===== src/rtl/mips_pkg.sv =====
// Shared constants and helpers for the MIPS datapath register-file slice.
package mips_pkg;

  localparam int REG_ZERO   = 0;
  localparam int DEF_DATA_W = 32;
  localparam int DEF_DEPTH  = 32;

  // Bit offset of field `port` in a bus built from `width`-bit fields packed LSB first.
  function automatic int port_lsb(input int port, input int width);
    return port * width;
  endfunction

endpackage


===== src/rtl/mips_pend_scoreboard.sv =====
// Per-register pending bits for long-latency ops, per-port stall flags and a running pending count.
module mips_pend_scoreboard
  import mips_pkg::*;
#(
  parameter  int DEPTH  = DEF_DEPTH,
  parameter  int NUM_RD = 2,
  localparam int ADDR_W = $clog2(DEPTH)
) (
  input  logic                     clk,
  input  logic                     rst_n,
  input  logic                     rsv_en,
  input  logic [ADDR_W-1:0]        rsv_addr,
  input  logic                     wr1_en,
  input  logic [ADDR_W-1:0]        wr1_addr,
  input  logic [NUM_RD*ADDR_W-1:0] rd_addr,
  output logic [NUM_RD-1:0]        rd_pend,
  output logic [ADDR_W:0]          pend_count
);

  localparam int CNT_W = ADDR_W + 1;

  logic [DEPTH-1:0] pend;
  logic [DEPTH-1:0] pend_nxt;
  logic             rsv_hit;
  logic             wr1_hit;
  logic             set_rise;
  logic             clr_fall;

  assign rsv_hit = rsv_en && (rsv_addr != ADDR_W'(REG_ZERO));
  assign wr1_hit = wr1_en && (wr1_addr != ADDR_W'(REG_ZERO));

  // A reserve landing on the same register as a returning write belongs to a newer op, so it wins.
  assign set_rise = rsv_hit && !pend[rsv_addr];
  assign clr_fall = wr1_hit && pend[wr1_addr] && !(rsv_hit && (rsv_addr == wr1_addr));

  always_comb begin
    pend_nxt = pend;
    if (wr1_hit) pend_nxt[wr1_addr] = 1'b0;
    if (rsv_hit) pend_nxt[rsv_addr] = 1'b1;
  end

  always_ff @(posedge clk or negedge rst_n) begin
    if (!rst_n) begin
      pend       <= '0;
      pend_count <= '0;
    end else begin
      pend       <= pend_nxt;
      pend_count <= pend_count + CNT_W'(set_rise) - CNT_W'(clr_fall);
    end
  end

  for (genvar i = 0; i < NUM_RD; i++) begin : g_rd_pend
    logic [ADDR_W-1:0] a;
    assign a = rd_addr[port_lsb(i, ADDR_W) +: ADDR_W];
    assign rd_pend[i] = pend[a] & ~(wr1_en & (wr1_addr == a) & ~(rsv_en & (rsv_addr == a)));
  end

endmodule


===== src/rtl/mips_regfile_mp.sv =====
// Parametrised multi-port MIPS register file: two write ports with bypass, hard-wired r0, pending scoreboard.
module mips_regfile_mp
  import mips_pkg::*;
#(
  parameter  int DATA_W = DEF_DATA_W,
  parameter  int DEPTH  = DEF_DEPTH,
  parameter  int NUM_RD = 2,
  localparam int ADDR_W = $clog2(DEPTH)
) (
  input  logic                     clk,
  input  logic                     rst_n,
  input  logic [NUM_RD*ADDR_W-1:0] rd_addr,
  output logic [NUM_RD*DATA_W-1:0] rd_data,
  output logic [NUM_RD-1:0]        rd_pend,
  input  logic                     wr0_en,
  input  logic [ADDR_W-1:0]        wr0_addr,
  input  logic [DATA_W-1:0]        wr0_data,
  input  logic                     wr1_en,
  input  logic [ADDR_W-1:0]        wr1_addr,
  input  logic [DATA_W-1:0]        wr1_data,
  input  logic                     rsv_en,
  input  logic [ADDR_W-1:0]        rsv_addr,
  output logic [ADDR_W:0]          pend_count
);

  logic [DATA_W-1:0] regs [DEPTH];
  logic              wr0_hit;
  logic              wr1_hit;

  assign wr1_hit = wr1_en && (wr1_addr != ADDR_W'(REG_ZERO));
  // On a same-address collision the long-latency return owns the register.
  assign wr0_hit = wr0_en && (wr0_addr != ADDR_W'(REG_ZERO)) && !(wr1_hit && (wr1_addr == wr0_addr));

  always_ff @(posedge clk or negedge rst_n) begin
    if (!rst_n) begin
      for (int r = 0; r < DEPTH; r++) regs[r] <= '0;
    end else begin
      if (wr0_hit) regs[wr0_addr] <= wr0_data;
      if (wr1_hit) regs[wr1_addr] <= wr1_data;
    end
  end

  for (genvar i = 0; i < NUM_RD; i++) begin : g_rd
    logic [ADDR_W-1:0] a;
    logic [DATA_W-1:0] d;
    assign a = rd_addr[port_lsb(i, ADDR_W) +: ADDR_W];

    // Bypass is gated by reset so nothing leaks out while the file is held cleared.
    always_comb begin
      d = regs[a];
      if (a != ADDR_W'(REG_ZERO)) begin
        if (wr1_en && (wr1_addr == a))      d = wr1_data;
        else if (wr0_en && (wr0_addr == a)) d = wr0_data;
      end else begin
        d = '0;
      end
      if (!rst_n) d = '0;
    end

    assign rd_data[port_lsb(i, DATA_W) +: DATA_W] = d;
  end

  mips_pend_scoreboard #(
    .DEPTH  (DEPTH),
    .NUM_RD (NUM_RD)
  ) u_pend (
    .clk        (clk),
    .rst_n      (rst_n),
    .rsv_en     (rsv_en),
    .rsv_addr   (rsv_addr),
    .wr1_en     (wr1_en),
    .wr1_addr   (wr1_addr),
    .rd_addr    (rd_addr),
    .rd_pend    (rd_pend),
    .pend_count (pend_count)
  );

endmodule


===== config.mk =====
export PLATFORM = asap7
export DESIGN_NAME = mips_regfile_mp
export DESIGN_NICKNAME = d
export VERILOG_FILES = /design/src/rtl/mips_pkg.sv /design/src/rtl/mips_pend_scoreboard.sv /design/src/rtl/mips_regfile_mp.sv
export SDC_FILE = /design/constraint.sdc
export NUM_CORES = 2
export LEC_CHECK = 0
export BUFFER_PORTS_ARGS = -buffer_cell BUFx2_ASAP7_75t_R
export CORE_UTILIZATION = 52
export CORNER = TC
export CTS_BUF_LIST = BUFx8_ASAP7_75t_R
export CTS_CLUSTER_DIAMETER = 8
export CTS_CLUSTER_SIZE = 12
export DETAILED_ROUTE_END_ITERATION = 16
export PLACE_DENSITY_LB_ADDON = 0.2
export RECOVER_POWER = 50
export SLEW_MARGIN = 10
export SYNTH_ARGS = -nofsm -noshare
export SYNTH_HDL_FRONTEND = slang
export SYNTH_SLANG_ARGS = --single-unit

===== constraint.sdc =====
# times in ps, capacitances in fF
create_clock -name clk -period 555 [get_ports clk]
set_clock_uncertainty 20 [all_clocks]
set_input_delay 55.5 -clock clk [delete_from_list [all_inputs] [get_ports clk]]
set_output_delay 55.5 -clock clk [all_outputs]
set_load 1 [all_outputs]

==> metrics.md <==
| Metric | Value |
|---|---|
| Summed instance area of the synthesized netlist | 1130 µm² |
| Via density per instance | approximately 10 |
| Peak clock frequency supported by timing | ~1800 MHz |
| DRT iter0 DRCs | approximately 4,600 |
| Largest driver fanout on the critical path | 67 |
| Maximum number of pins on one net before global-route repair | ~130 |
| Die Outline Area | about 2400 µm² |
| Worst setup path category | in -> out |
| Number of buffers inserted by port buffering | between 150 and 200 |
| Diode count | 0 |
| Initial core utilization | a little over half |
| Average routed wire per standard cell | between 4 and 5 µm |
| Layout area overhead | 5.50% |
| Share of cells above drive strength 1 | between 30% and 40% |
| Distinct cells, synth | 42 |
| Total leakage power | 0.809 µW |
| Nature of the critical path endpoint | output port |
| Core occupancy in the finished layout | a little under three fifths |
| Share of synthesized cell area in full adder, half adder and majority cells | 0.0181% |
| Number of post-CTS setup repair buffers | 0 |
| Routability congestion estimate | just under 0.7 |
| CTS Buf Count | 112 |
| M3 Use GR | 39.7% |
| Worst hold path cell count | 3 |
| Fraction of registers with async set/reset | 100% |
| Worst slew pin tran | a little over 600 ps |
| Most common flop cell mapped by yosys | DFFASRHQNx1_ASAP7_75t_R |
| Number of cells produced by synthesis | a little under 9,000 |
| Final setup slack of the worst path | 9.63 ps |
| Number of maximum-capacitance constraint violations | 2 |
| Largest area contributor in the netlist | DFFASRHQNx1_ASAP7_75t_R |
| #FFs+latches synth | around 1,000 |
| Class of the tightest hold or removal check | in -> reg |
| Total detailed-routing wirelength | between 40,000 and 50,000 µm |
| Row count | 172 |
| Share of the synthesized area in compound gates (AO/OA/AOI/OAI) | approximately 36% |
| Core region area | 2160 µm² |
| Number of warnings issued by yosys | 1 |
| Post-synthesis sequential area ratio | approximately a third |
| Xor and xnor fraction of the mapped netlist area | 0.487% |
| Most instantiated cells after synthesis | OA211x2_ASAP7_75t_R (1,286), DFFASRHQNx1_ASAP7_75t_R (1,029), BUFx2_ASAP7_75t_R (1,001) |
| Vias | just over 100k |
| Half-perimeter wire length of the detailed placement result | between 20,000 and 30,000 µm |
| M2 demand-to-capacity share in global routing | between 40% and 50% |
| GRT Residual Overflow | 0 |
| Clock transition time at the flip-flop clock pins of the worst setup and hold paths | about 17 ps |
| First-pass GRT wire length | 58,800 µm |
| Clock tree sinks | 1,029 |
| M4 capacity usage during global routing | a little under an eighth |
| Worst skew pair latency | approximately 110 ps |
| Longest Clk Path Bufs | 3 |
| Global routing's busiest layer | M2 |
| Global routing usage summed across all routing layers | 21.0% |
| Post-synthesis average cell area | ~0.13 µm² |
| Worst endpoint required time | roughly 480 ps |
| First-pass iteration count of the detailed router | 6 |
| Fraction of synthesized cell area taken by the top area cell type | 34.7% |
| Number of setup violations in the final report | 0 |
| Die Span Y | slightly below 50 µm |
| Cell area power density | around 7300 nW/µm² |
| Arr. time, crit path | around 470 ps |
| Simple-gate share of the synthesized area | between 15 and 20% |
| Main combinational cell family by area after synthesis | compound AO/OA/AOI/OAI gates |
| CTS tree | built |
| DRC violation count after routing | 0 |
| Count of nets left with antenna violations after detail routing | 0 |
| Buffer type at the clock tree root | BUFx8_ASAP7_75t_R |
| Number of I/O pins | 166 |
| Violated checks | capacitance limit, slew limit |
| Worst Setup Slack post-DPL | roughly 36 ps |
| Top-count cell post-synth | OA211x2_ASAP7_75t_R |
| Critical path launch point type | primary input |
| Unrepaired setup endpoints after global routing | no |
| NumNets Final | between 9,000 and 10,000 |
| Minimum clock period after layout | between 500 and 600 ps |
| Final Slew Violations | 608 |
| Hold Fails Final Rpt | 0 |
| Headroom to the max-slew limit | -94.3% |
| Outcome | complete, but fails checks |
| Worst VDD drop | about 2.6 mV |
| Period Utilization, post-route | around 98% |
| Number of gates resized after CTS | 0 |
| Number of cells on the worst reg-to-reg path | 12 |
| Setup TNS | 0 ps |
| Cells taking the most area after synthesis | DFFASRHQNx1_ASAP7_75t_R (35%), OA211x2_ASAP7_75t_R (13%), AO221x1_ASAP7_75t_R (7.0%) |
| Vias in the first global route | 84,080 |
| DIE WIDTH | 48.5 µm |
| Number of levels the H-tree was split into | 3 |
-- repair_timing --
action,CTS,global route
hold buffers,84,0
endpoints found under the hold margin,768,0
setup endpoints to repair,0,0
-- where the power goes --
part	internal (µW)	switching [µW]	total, µW	leakage [µW]
combinational	1970	1440	3420	0.588
sequential	2900	608	3510	0.187
clock	827	865	1690	0.0348
total	5700	2910	8610	0.809
-- kinds of logic (layout without fill, tap and decap cells) --
| group | Yosys count | in the layout |
|---|---|---|
| and+or+nand+nor | 2471 | 2471 |
| adders and majority gates | 1 | 1 |
| xor gates and xnor gates | 34 | 34 |
| other | 1 | 1029 |
| buffers and inverters | 1792 | 1525 |
| AOI/OAI and AO/OA | 3529 | 3529 |
| DFF | 1029 | 1029 |
-- final timing paths --
check | start | end | slack, ps
setup / recovery | rd_addr[0] | rd_data[1] | 10
setup reg to reg | u_pend.pend[30] | u_pend.pend_count[4] | 90
hold reg to reg | u_pend.pend[9] | u_pend.pend[9] | 38
hold / removal | wr1_data[18] | regs[498] | 11
max in group asynchronous | rst_n | regs[18] | 26
min in group asynchronous | rst_n | regs[362] | 31
-- through the flow --
stage               cells  hold slack [ps]  power, µW  cell area [µm²]
floorplan            9885             14.3       6380             1170
detailed placement   9785             37.2       6850             1160
CTS                 10046            0.121       8510             1190
global route        10049             3.43       8800             1190
finish              10049             10.6       8610             1190
global placement     9785             37.3       6810             1160
-- worst max-delay path, stage by stage --
cell,delay [ps]
BUFx8_ASAP7_75t_R,30
BUFx24_ASAP7_75t_R,53
AND2x2_ASAP7_75t_R,52
AO21x1_ASAP7_75t_R,23
AO21x1_ASAP7_75t_R,21
OA211x2_ASAP7_75t_R,35
OR3x1_ASAP7_75t_R,42
NAND2x1_ASAP7_75t_R,24
OA211x2_ASAP7_75t_R,31
BUFx2_ASAP7_75t_R,21
-- sequential cells by signal, indices dropped and copies added, names as in the netlist --
name               cells
regs                 992
u_pend.pend           31
u_pend.pend_count      6
-- cells in the final DEF, fill, tap and decap left out, drive strengths merged --
master	netlist	layout
AO21	769	769
AOI22	11	11
OA211	1286	1286
OR3	417	417
AO32	34	34
XNOR2	9	9
AND2	403	403
AO22	4	4
TIEHI	1	1029
AOI221	6	6
NAND2	816	816
NOR3	1	1
BUF	1073	760
CKINVDC	0	1
NOR2	555	555
AOI21	6	6
AND4	10	10
OR4	67	67
OA22	87	87
INV	719	764
NAND3	4	4
DFFASRHQN	1029	1029
OR2	145	145
OA222	1	1
FA	1	1
AO221	538	538
OAI21	120	120
OA21	653	653
XOR2	25	25
OR5	6	6
AO33	1	1
OAI22	13	13
AND3	47	47
-- layer usage --
layer / wire [µm] / part of all wire [%]
M2: 11400 / 26
M3: 19400 / 45
M4: 10300 / 24
M5: 2130 / 4.9
M6: 121 / 0.28
M7: 15 / 0.035
-- layout make-up --
| type | count | area [µm²] |
|---|---|---|
| clock inverter | 46 | 3.56 |
| tie | 1029 | 45.0 |
| inverter | 719 | 31.7 |
| multi-input combinational | 6035 | 623 |
| clock buffer | 131 | 22.9 |
| timing repair buffer | 629 | 58.3 |
| sequential | 1029 | 390 |
| tap | 431 | 12.6 |
| fill | 11296 | 972 |
Note: power is estimated with default switching activity, not from simulation.
